[src/rtl/data_loader_pkg.sv]
// Shared definitions for the operand loader: FSM encoding and datapath defaults.
// COL_LAST matches the controller's final column compare.
package data_loader_pkg;

  typedef enum logic [1:0] {
    ST_IDLE   = 2'd0,
    ST_FILL   = 2'd1,
    ST_COMMIT = 2'd2
  } loader_state_e;

  localparam int NUM_WORDS_DEF = 8;
  localparam int WORD_W_DEF    = 32;
  localparam int ELEM_W_DEF    = 8;
  localparam logic [4:0] COL_LAST = 5'd28;

endpackage

[src/rtl/data_loader_regbank.sv]
// Double-buffered operand storage: fill buffer written word by word, active buffer
// copied on commit (with the last word written through), and the byte-select mux.
module data_loader_regbank
  import data_loader_pkg::*;
#(
  parameter int NUM_WORDS = NUM_WORDS_DEF,
  parameter int WORD_W    = WORD_W_DEF,
  parameter int ELEM_W    = ELEM_W_DEF,
  parameter int PTR_W     = 3
) (
  input  logic              clk,
  input  logic              rst,
  input  logic              wr_en_i,
  input  logic              commit_i,
  input  logic [PTR_W-1:0]  wptr_i,
  input  logic [WORD_W-1:0] wdata_i,
  input  logic [4:0]        col_i,
  output logic [ELEM_W-1:0] byte_o
);

  localparam int BYTES_PER_WORD = WORD_W / ELEM_W;
  localparam int BSEL_W         = $clog2(BYTES_PER_WORD);
  localparam int NUM_BYTES      = NUM_WORDS * BYTES_PER_WORD;

  logic [WORD_W-1:0] fill_q   [NUM_WORDS];
  logic [WORD_W-1:0] active_q [NUM_WORDS];
  logic [PTR_W-1:0]  word_idx_s;
  logic [BSEL_W-1:0] byte_idx_s;
  logic [WORD_W-1:0] word_s;

  assign word_idx_s = PTR_W'(col_i >> BSEL_W);
  assign byte_idx_s = col_i[BSEL_W-1:0];

  // Active buffer only changes on the commit edge, so in-flight fetches read the old vector.
  always_ff @(posedge clk or negedge rst) begin
    if (!rst) begin
      for (int i = 0; i < NUM_WORDS; i++) begin
        fill_q[i]   <= '0;
        active_q[i] <= '0;
      end
    end else begin
      if (wr_en_i) begin
        fill_q[wptr_i] <= wdata_i;
      end
      if (commit_i) begin
        for (int i = 0; i < NUM_WORDS; i++) begin
          active_q[i] <= (PTR_W'(i) == wptr_i) ? wdata_i : fill_q[i];
        end
      end
    end
  end

  always_comb begin
    word_s = active_q[word_idx_s];
    byte_o = '0;
    if (int'(col_i) < NUM_BYTES) begin
      byte_o = word_s[ELEM_W*int'(byte_idx_s) +: ELEM_W];
    end else begin
      byte_o = '0;
    end
  end

endmodule

[src/rtl/data_loader.sv]
// Operand loader top: bus write decode, fill pointer, IDLE/FILL/COMMIT sequencing
// and the registered element fetch toward the ALU.
module data_loader
  import data_loader_pkg::*;
#(
  parameter int NUM_WORDS = NUM_WORDS_DEF,
  parameter int WORD_W    = WORD_W_DEF,
  parameter int ELEM_W    = ELEM_W_DEF,
  parameter int PTR_W     = 3
) (
  input  logic              clk,
  input  logic              rst,
  input  logic              load_en,
  input  logic              alu_en,
  input  logic [4:0]        col_count,
  input  logic              psel,
  input  logic              penable,
  input  logic              pwrite,
  input  logic [WORD_W-1:0] pwdata,
  output logic              load_done,
  output logic [ELEM_W-1:0] elem_out,
  output logic              elem_valid,
  output logic              wr_drop,
  output logic [PTR_W:0]    fill_level
);

  loader_state_e     state_q;
  logic [PTR_W-1:0]  wptr_q, wptr_d;
  logic [PTR_W:0]    fill_level_q;
  logic              load_done_q, wr_drop_q, elem_valid_q;
  logic [ELEM_W-1:0] elem_out_q;
  logic [ELEM_W-1:0] byte_s;
  logic              wr_s, accept_s, drop_s, last_s;

  // Writes landing during COMMIT are refused even with load_en still high.
  assign wr_s     = psel & penable & pwrite;
  assign accept_s = wr_s & load_en & (state_q != ST_COMMIT);
  assign drop_s   = wr_s & ~accept_s;
  assign last_s   = accept_s & (wptr_q == PTR_W'(NUM_WORDS - 1));

  always_comb begin
    wptr_d = wptr_q;
    if (last_s) begin
      wptr_d = '0;
    end else if (accept_s) begin
      wptr_d = wptr_q + PTR_W'(1);
    end else begin
      wptr_d = wptr_q;
    end
  end

  always_ff @(posedge clk or negedge rst) begin
    if (!rst) begin
      state_q      <= ST_IDLE;
      wptr_q       <= '0;
      fill_level_q <= '0;
      load_done_q  <= 1'b0;
      wr_drop_q    <= 1'b0;
      elem_valid_q <= 1'b0;
      elem_out_q   <= '0;
    end else begin
      wptr_q       <= wptr_d;
      fill_level_q <= last_s ? (PTR_W+1)'(NUM_WORDS) : {1'b0, wptr_d};
      load_done_q  <= last_s;
      wr_drop_q    <= drop_s;
      elem_valid_q <= alu_en;
      if (alu_en) begin
        elem_out_q <= byte_s;
      end
      case (state_q)
        ST_IDLE:   state_q <= last_s ? ST_COMMIT : (load_en ? ST_FILL : ST_IDLE);
        ST_FILL:   state_q <= last_s ? ST_COMMIT : (load_en ? ST_FILL : ST_IDLE);
        ST_COMMIT: state_q <= ST_IDLE;
        default:   state_q <= ST_IDLE;
      endcase
    end
  end

  data_loader_regbank #(
    .NUM_WORDS (NUM_WORDS),
    .WORD_W    (WORD_W),
    .ELEM_W    (ELEM_W),
    .PTR_W     (PTR_W)
  ) u_regbank (
    .clk      (clk),
    .rst      (rst),
    .wr_en_i  (accept_s),
    .commit_i (last_s),
    .wptr_i   (wptr_q),
    .wdata_i  (pwdata),
    .col_i    (col_count),
    .byte_o   (byte_s)
  );

  assign load_done  = load_done_q;
  assign elem_out   = elem_out_q;
  assign elem_valid = elem_valid_q;
  assign wr_drop    = wr_drop_q;
  assign fill_level = fill_level_q;

endmodule

[config.mk]
export PLATFORM = asap7
export DESIGN_NAME = data_loader
export DESIGN_NICKNAME = d
export VERILOG_FILES = /design/src/rtl/data_loader_pkg.sv /design/src/rtl/data_loader_regbank.sv /design/src/rtl/data_loader.sv
export SDC_FILE = /design/constraint.sdc
export NUM_CORES = 1
export LEC_CHECK = 0
export BUFFER_PORTS_ARGS = -buffer_cell BUFx2_ASAP7_75t_R
export CAP_MARGIN = 10
export CORE_MARGIN = 2
export CORE_UTILIZATION = 60
export CORNER = WC
export DETAILED_ROUTE_END_ITERATION = 8
export GPL_ROUTABILITY_DRIVEN = 0
export PLACE_DENSITY = 0.79
export SLEW_MARGIN = 25
export SYNTH_ARGS = -nofsm -noshare
export SYNTH_HDL_FRONTEND = slang
export SYNTH_SLANG_ARGS = --single-unit
export TNS_END_PERCENT = 50
[constraint.sdc]
# times in ps, capacitances in fF
create_clock -name clk -period 485 [get_ports clk]
set_input_delay 24.25 -clock clk [delete_from_list [all_inputs] [get_ports clk]]
set_output_delay 24.25 -clock clk [all_outputs]
set_load 3 [all_outputs]
==> results of run 1 <==
-- through the flow --
| step | instances | setup TNS, ps | cell area (um^2) |
|---|---|---|---|
| finish | 3001 | 0 | 386.4 |
| global route | 3001 | -2.678 | 386.4 |
| CTS | 2998 | 0 | 385.9 |
| detailed placement | 2810 | 0 | 364.4 |
| global placement | 2810 | 0 | 364.4 |
| floorplan | 2663 | 0 | 359.6 |
-- flip-flops by register name, summed over array words and instances (netlist names) --
name / flops
elem_out: 8
elem_valid: 1
fill_level: 3
state_q: 2
u_regbank.active_q: 256
u_regbank.fill_q: 224
wptr_q: 1
wr_drop: 1
-- critical path: cells and delay by family (launching register included) --
kind	cells	cell delay [ps]
buffers and inverters	4	161
and+or+nand+nor	3	118
AOI/OAI and AO/OA	1	60
DFF	1	94
-- timing repair --
| action | CTS | global route |
|---|---|---|
| endpoints found under the setup margin | 1 | 55 |
| setup buffers | 0 | 3 |
| hold endpoints to repair | 345 | 0 |
| hold buffers | 139 | 0 |
-- power by group through the flow --
stage,combinational [W],clock [W],sequential (W)
finish,0.00102,0.000688,0.00185
global route,0.00107,0.000712,0.00187
CTS,0.000995,0.000686,0.00185
detailed placement,0.000954,0,0.00187
global placement,0.000937,0,0.00186
floorplan,0.000840,0,0.00183
-- cells by family after synthesis --
kind of cell | after synthesis | synth area share
AO/OA/AOI/OAI | 600 | 0.1823
XOR/XNOR | 3 | 0.001424
buffers and inverters | 341 | 0.06518
flip-flops | 496 | 0.5563
other | 1 | 0.0001294
AND/OR/NAND/NOR | 727 | 0.1947
-- final timing paths --
kind / cells past startpoint / slack (ps) / to / from
min: 5 / 7 / u_regbank.active_q[177] / rst
max in group asynchronous: 5 / 375 / u_regbank.fill_q[189] / rst
max reg2reg: 8 / 12 / state_q[0] / state_q[1]
max: 8 / 12 / state_q[0] / state_q[1]
min reg2reg: 1 / 76 / u_regbank.active_q[111] / u_regbank.fill_q[111]
min in group clk: 5 / 11 / u_regbank.fill_q[92] / pwdata[28]
-- synthesized netlist by cell type (all sizes together) --
cell       count
AOI21        128
AND5           8
OA211         64
NAND3          1
INV          166
BUF          175
XNOR2          3
AO21         276
OR3           36
AO33          18
NAND2        201
AND3         116
AND4           1
OAI21         31
OR2            2
AO32          15
OA21          67
NOR2         246
TIEHI          1
OR4           32
NOR3           1
AO211          1
DFFASRHQN    496
AND2          51
OR5           32
-- cell type report --
class,instances,area (um^2),share of cell area
clock buffer,44,10.91,0.02822
clock inverter,5,0.3937,0.001019
inverter,166,7.465,0.01932
multi-input combinational,1330,127.9,0.3310
sequential,496,188.0,0.4866
tap,174,5.074,0.01313
tie,496,21.70,0.05614
timing repair buffer,290,24.96,0.06460
-- routing by layer --
metal  routed length [um]  vias up
M6                      4        0
M4                   1223      117
M3                   3871     2158
M2                   2306    12960
M1                      -     8050
M5                    173        2
M7                      0        -
==> results.toml, run 1 <==
[power_and_ir_drop]
swShare = 0.3050
p_per_area_nw_per_um2 = 9203
ir_worst_vdd_mv = 3.344
p_int_w = 0.002468
p_leak_nw = 3506
comb_power_share = 0.286
total_power_w = 0.003556
seq_power_share = 0.521
clkPwrFrac = 0.193
p_sw_w = 0.001085

[yosys]
synth_seq_cells = 496
syn_inst = 2168
yosys.cell_types.count = 33
synth_area_leader_cell = "DFFASRHQNx1"
yosys-top-cells-area = "DFFASRHQNx1 (56%), AO21x1 (7.1%), NOR2x1 (6.3%), NAND2x1 (5.2%), AOI21x1 (4.4%)"
seq_area_frac_synth = 0.5563
synth_area_um2 = 338.0
syn_area_per_cell_um2 = 0.1559
synth_top_area_share = 0.5563
yosysWarnings = 1

[sta]
relSlewSlack = 0.2097
fmax_ghz = 2.112
worst_slack_ps = 11.52
min_period_ps = 473.5
worst_pin_slew_ps = 252.9
finalMaxSlewViolations = 0
holdWs_ps = 6.756
hold_viol_final = 0
finalSetupViolCount = 0
final.period_utilization = 0.9762
skew_ps = 16.20

[placement]
portBuffers = 58
place_ws_ps = 19.31
hpwlAfterDp_um = 4756

[clocking]
insertion_delay_ps = 142
cts_tree = "built"
path_clk_slew_ps = 26
cts.path.max_buffers = 3
cts_max_level = 1
cts.sinks = 496
cts_root_buf = "BUFx8"
cts_buffers = 27

[drt]
ant_nets = 0
routed_wl_um = 7579
vias = 23290
via_per_inst = 7.761
drc = 0
drt-pass1-iter-count = 4
wl_per_cell_um = 2.525
drt-initial-drc-count = 832

[floorplanning]
top_level_ports = 59
rows = 87
core_um2 = 555.6
initial_core_util = 0.6084
design.die.area_um2 = 769.2
die_w_um = 27.73
dieHeight_um = 27.73

[grt]
grt_start_max_net_pins = 98
grt_pass1_vias = 21010
grt_pass1_wl_um = 11720
overflow = 0
grt.total_usage = 0.1173
m3_usage = 0.2469
busiest_layer = "M2"
m2_usage = 0.2821
gr-usage-m4 = 0.02663

[layout]
nets = 2851
num-fill-cells = 2658
final_cell_mix = "DFFASRHQNx1 (496), TIEHIx1 (496), AO21x1 (276)"
drive_gt1_frac = 0.1963
antenna_cells = 0
area_growth_pct = 14.33
post-route-util = 0.6955

[critical_path]
worstPathCellList = "INVx1 -> AO211x2 -> NOR3x2 -> NAND2x2 -> BUFx6f -> BUFx10 -> AND3x1 -> BUFx2"
cp-end-kind = "flop"
crit_type = "reg -> reg"
worstPathArrival_ps = 590
cp.required_ps = 601
slowest_stage = "DFFASRHQNx1"
slowest_delay_ps = 94
cp_max_fo = 32
cp-start-kind = "flop"

[status]
status = "finished, final reports clean"

[hold_path]
hold_class = "in -> async"

[flow_run]
cap_violations = 0
(Power assumes the default switching activity.)
==> run 2, diff against run 1 <==
Settings changed: CORE_ASPECT_RATIO set to 1.1.
==> run 2 against run 1 <==
Final cell count up 0.37%; critical path depth down 2; clock-buffer cell count down 7; largest power group unchanged; final area up 0.35%; critical endpoint is now u_regbank.active_q[1]; critical path type unchanged; maximum frequency down 2.1%; via count up 0.25%.
==> results.toml, run 2 (same netlist as run 1, synthesis figures left out) <==
[critical_path]
cp.required_ps = 595
worstPathArrival_ps = 593
cp-end-kind = "flop"
cp-start-kind = "flop"
crit_type = "reg -> reg"
reg2reg_from = "state_q[1]"
rrSetupSlack_ps = 2
cp_max_fo = 56
reg2reg_depth = 6
worstReg2RegEnd = "u_regbank.active_q[1]"

[drt]
route.m4.wl_um = 1173
wl_per_cell_um = 2.555
wl_m2_um = 2312
routed_wl_um = 7696
drt-initial-drc-count = 776
via_per_inst = 7.752
vias = 23350
drt-pass1-iter-count = 4
ant_nets = 0
drc = 0
wl_m3_um = 4060

[layout]
post-route-util = 0.6992
drive_gt1_frac = 0.1972
num-fill-cells = 2693
area_growth_pct = 14.73
nets = 2855
antenna_cells = 0
largest_reg_flops = 256
largest_register = "u_regbank.active_q"
final_cell_mix = "DFFASRHQNx1 (496), TIEHIx1 (496), AO21x1 (276)"

[clocking]
cts.path.max_buffers = 3
cts_buffers = 27
cts.sinks = 496
cts_tree = "built"
cts_max_level = 1
path_clk_slew_ps = 29
insertion_delay_ps = 143
cts_root_buf = "BUFx8"

[floorplanning]
dieHeight_um = 28.89
initial_core_util = 0.6094
design.die.area_um2 = 769.4
core_um2 = 554.6
rows = 91
die_w_um = 26.63
top_level_ports = 59

[placement]
hpwlAfterDp_um = 4836
portBuffers = 58

[power_and_ir_drop]
p_leak_nw = 3535
p_per_area_nw_per_um2 = 9129
ir_worst_vdd_mv = 4.123

[hold_path]
hp-start = "pwdata[8]"
hold_end = "u_regbank.fill_q[200]"
hold_class = "in -> reg"
holdPathStages = 5

[sta]
skew_ps = 16.64
worst_pin_slew_ps = 220.3
min_period_ps = 483.5
finalMaxSlewViolations = 0
final.period_utilization = 0.9968
holdWs_ps = 7.460
fmax_ghz = 2.068
tns_ps = 0
relSlewSlack = 0.3117
hold_viol_final = 0
grt_setup_unrepaired = "false"
finalSetupViolCount = 0

[grt]
grt_pass1_wl_um = 11890
overflow = 0
grt_pass1_vias = 21240
grt_start_max_net_pins = 79
grt.total_usage = 0.1191

[flow_run]
cap_violations = 0

[status]
status = "finished, final reports clean"
run 2: cell types whose count changed in the layout (fill, tap and decap cells not counted), sizes merged:
cell	previous run	this run
BUF	334	331
INV	171	177
run 2: worst max path at each step:
stage          depth (start not counted)  slack (ps)           from                      end
3_5_place_dp                           7          15     state_q[1]     u_regbank.fill_q[58]
3_3_place_gp                           7          21     state_q[1]     u_regbank.fill_q[59]
2_1_floorplan                          8          51     state_q[1]  u_regbank.active_q[132]
4_1_cts                                7         0.7     state_q[1]     u_regbank.fill_q[58]
6_report                               6           2     state_q[1]    u_regbank.active_q[1]
5_1_grt                                3         0.6  fill_level[2]            fill_level[2]
run 2: layout make-up:
cell class,instances,area (um^2),share of cell area
multi-input cells,1330,127.9,0.3298
clock buffers,37,9.652,0.02489
clock inverters,11,1.035,0.002670
tie cells,496,21.70,0.05595
inverters,166,7.465,0.01925
well taps,182,5.307,0.01369
repair buffers,294,26.70,0.06884
flip-flops and latches,496,188.0,0.4849
run 2: power breakdown:
part / leakage [nW] / total, W / switching [W] / internal [W]
combinational: 1950 / 0.00102 / 0.000480 / 0.000542
clock: 223 / 0.000664 / 0.000327 / 0.000336
sequential: 1360 / 0.00185 / 0.000288 / 0.00156
run 2: per-layer routing:
metal	vias up	part of all wire	GRT usage
M4	133	0.15	0.02099
M6	0	0.00052	0
M1	8057	-	-
M5	4	0.019	0.01595
M2	13050	0.30	0.2811
M3	2103	0.53	0.2616
M7	-	0	0
run 2: per-stage QoR:
step | cell area, um^2 | total power (W) | std cells | setup slack, ps
3_5_place_dp | 365.2 | 0.002837 | 2821 | 15.32
5_1_grt | 387.8 | 0.003637 | 3012 | 0.5841
3_3_place_gp | 364.7 | 0.002804 | 2819 | 21.01
6_report | 387.8 | 0.003540 | 3012 | 1.540
4_1_cts | 385.6 | 0.003517 | 3002 | 0.7490
2_1_floorplan | 359.6 | 0.002668 | 2663 | 50.74
run 2: timing repair:
item	CTS	global route
setup buffers	0	4
hold endpoints to repair	650	18
resized for setup	1	8
hold buffers	133	1
setup endpoints to repair	1	105
run 2: worst max-delay path: stages (launching register included):
cell and delay [ps]:
DFFASRHQNx1 96, INVx1 30, AO211x2 63, NOR3x2 38, NAND2x2 42, BUFx6f 66
OA21x2 65
==> run 3, diff against run 2 <==
Settings changed: CORE_UTILIZATION 60 to 45, PLACE_DENSITY 0.79 to unset.
==> run 3 against run 2 <==
Global-route usage is 2.1 points lower; first-iteration DRC count is 22% lower; largest power group unchanged; clock-buffer cell count is 6 higher; sequential power hardly changed; setup slack better by 7.4 ps; critical path depth is 1 lower; clock skew is 2.3 ps higher; combinational power hardly changed; critical path type unchanged; via count is 1.0% lower.
==> results.toml, run 3 (same netlist as run 1, synthesis figures left out) <==
[drt]
ant_nets = 0
wl_per_cell_um = 2.646
vias = 23110
drc = 0
drt-initial-drc-count = 603
route.m4.wl_um = 795
drt-pass1-iter-count = 4
via_per_inst = 7.463
wl_m2_um = 3054
wl_m3_um = 4187
routed_wl_um = 8195

[floorplanning]
initial_core_util = 0.4581
design.die.area_um2 = 986.5
rows = 105
top_level_ports = 59
dieHeight_um = 32.74
core_um2 = 737.9
die_w_um = 30.13

[power_and_ir_drop]
p_int_w = 0.002475
comb_power_share = 0.287
p_sw_w = 0.001098
ir_worst_vdd_mv = 4.078
p_leak_nw = 3528
p_per_area_nw_per_um2 = 9167
swShare = 0.3070
clkPwrFrac = 0.197
seq_power_share = 0.516

[placement]
portBuffers = 58
hpwlAfterDp_um = 5121
placed_cell_area_um2 = 367.1
placedCellCount = 2898

[critical_path]
cp.required_ps = 586
crit_type = "reg -> reg"
worstPathArrival_ps = 577
cp-start-kind = "flop"
cp_max_fo = 22
cp-end-kind = "flop"

[layout]
antenna_cells = 0
drive_gt1_frac = 0.1987
largest_reg_flops = 256
area_growth_pct = 15.43
largest_register = "u_regbank.active_q"
nets = 2859
fin_cells = 3097
post-route-util = 0.5287
post-route-cell-area_um2 = 390.1
final_cell_mix = "DFFASRHQNx1 (496), TIEHIx1 (496), AO21x1 (276)"

[clocking]
cts_root_buf = "BUFx8"
path_clk_slew_ps = 25
cts_max_level = 1
cts.sinks = 496
insertion_delay_ps = 147
cts.path.max_buffers = 3
cts_tree = "built"
cts_buffers = 29

[sta]
min_period_ps = 476.1
final.period_utilization = 0.9815
relSlewSlack = 0.3579
finalMaxSlewViolations = 0
finalSetupViolCount = 0
fmax_ghz = 2.101
tns_ps = 0
hold_viol_final = 0
skew_ps = 18.96
worst_pin_slew_ps = 205.5

[flow_run]
cap_violations = 0

[hold_path]
hold_class = "in -> async"

[status]
status = "finished, final reports clean"

[grt]
grt.total_usage = 0.09768
grt_pass1_vias = 20750
overflow = 0
grt_start_max_net_pins = 67
grt_pass1_wl_um = 12290
==> run 3: cell types whose count changed in the layout (fill, tap and decap cells not counted), moves of 3 or more <==
cell	previous run	this run
BUFx16f	29	26
BUFx5	15	7
INVx3	5	2
BUFx8	8	11
BUFx2	218	234
==> run 3: final timing paths <==
kind | start | end | depth (start not counted) | slack, ps
max | wptr_q[1] | u_regbank.active_q[252] | 5 | 9
min | rst | u_regbank.active_q[113] | 5 | 3
max reg2reg | wptr_q[1] | u_regbank.active_q[252] | 5 | 9
min reg2reg | u_regbank.fill_q[109] | u_regbank.active_q[109] | 1 | 74
max in group asynchronous | rst | u_regbank.fill_q[136] | 5 | 387
min in group clk | pwdata[0] | u_regbank.fill_q[32] | 5 | 6
==> run 3: layer usage <==
layer	part of all wire	track usage	up-vias
M7	0.00085	0.0007862	-
M6	0.0015	0.001439	2
M5	0.017	0.01260	2
M4	0.097	0.01783	126
M3	0.51	0.2086	1432
M2	0.37	0.2345	13490
M1	-	-	8065
==> run 3: area by class of cell <==
cell class	instances	area, um^2
Fill cell	3773	347.7
Sequential cell	496	188.0
Multi-Input combinational cell	1330	127.9
Timing Repair Buffer	296	25.63
Tie cell	496	21.70
Clock buffer	43	10.79
Tap cell	263	7.669
Inverter	166	7.480
Clock inverter	7	0.9623
==> run 3: worst max-delay path: stages (launching register included) <==
cell and delay, ps:
DFFASRHQNx1 126, BUFx2 94, OR3x1 67, BUFx3 62
OR3x1 62, OAI21x1 15
==> run 3: through the flow <==
stage          total power, W  setup WS [ps]  hold slack [ps]
2_1_floorplan        0.002668          50.74           -3.998
5_1_grt              0.003688        -0.5296           0.5742
4_1_cts              0.003574          2.574           0.3993
3_5_place_dp         0.002833          11.18            53.59
6_report             0.003577          8.949            3.498
3_3_place_gp         0.002817          16.43            53.83
==> run 3: what timing repair did <==
action                                  in CTS  in global routing
endpoints found under the hold margin      432                  2
hold buffers                               147                  1
endpoints found under the setup margin       1                 62
setup buffers                                0                  1
pin swaps                                    0                  1
==> run 3: power groups by stage <==
stage	sequential (W)	combinational (W)	clock, W
finish	0.00184	0.00103	0.000706
global route	0.00187	0.00108	0.000740
CTS	0.00185	0.00102	0.000712
detailed placement	0.00186	0.000970	0
global placement	0.00186	0.000957	0
floorplan	0.00183	0.000840	0
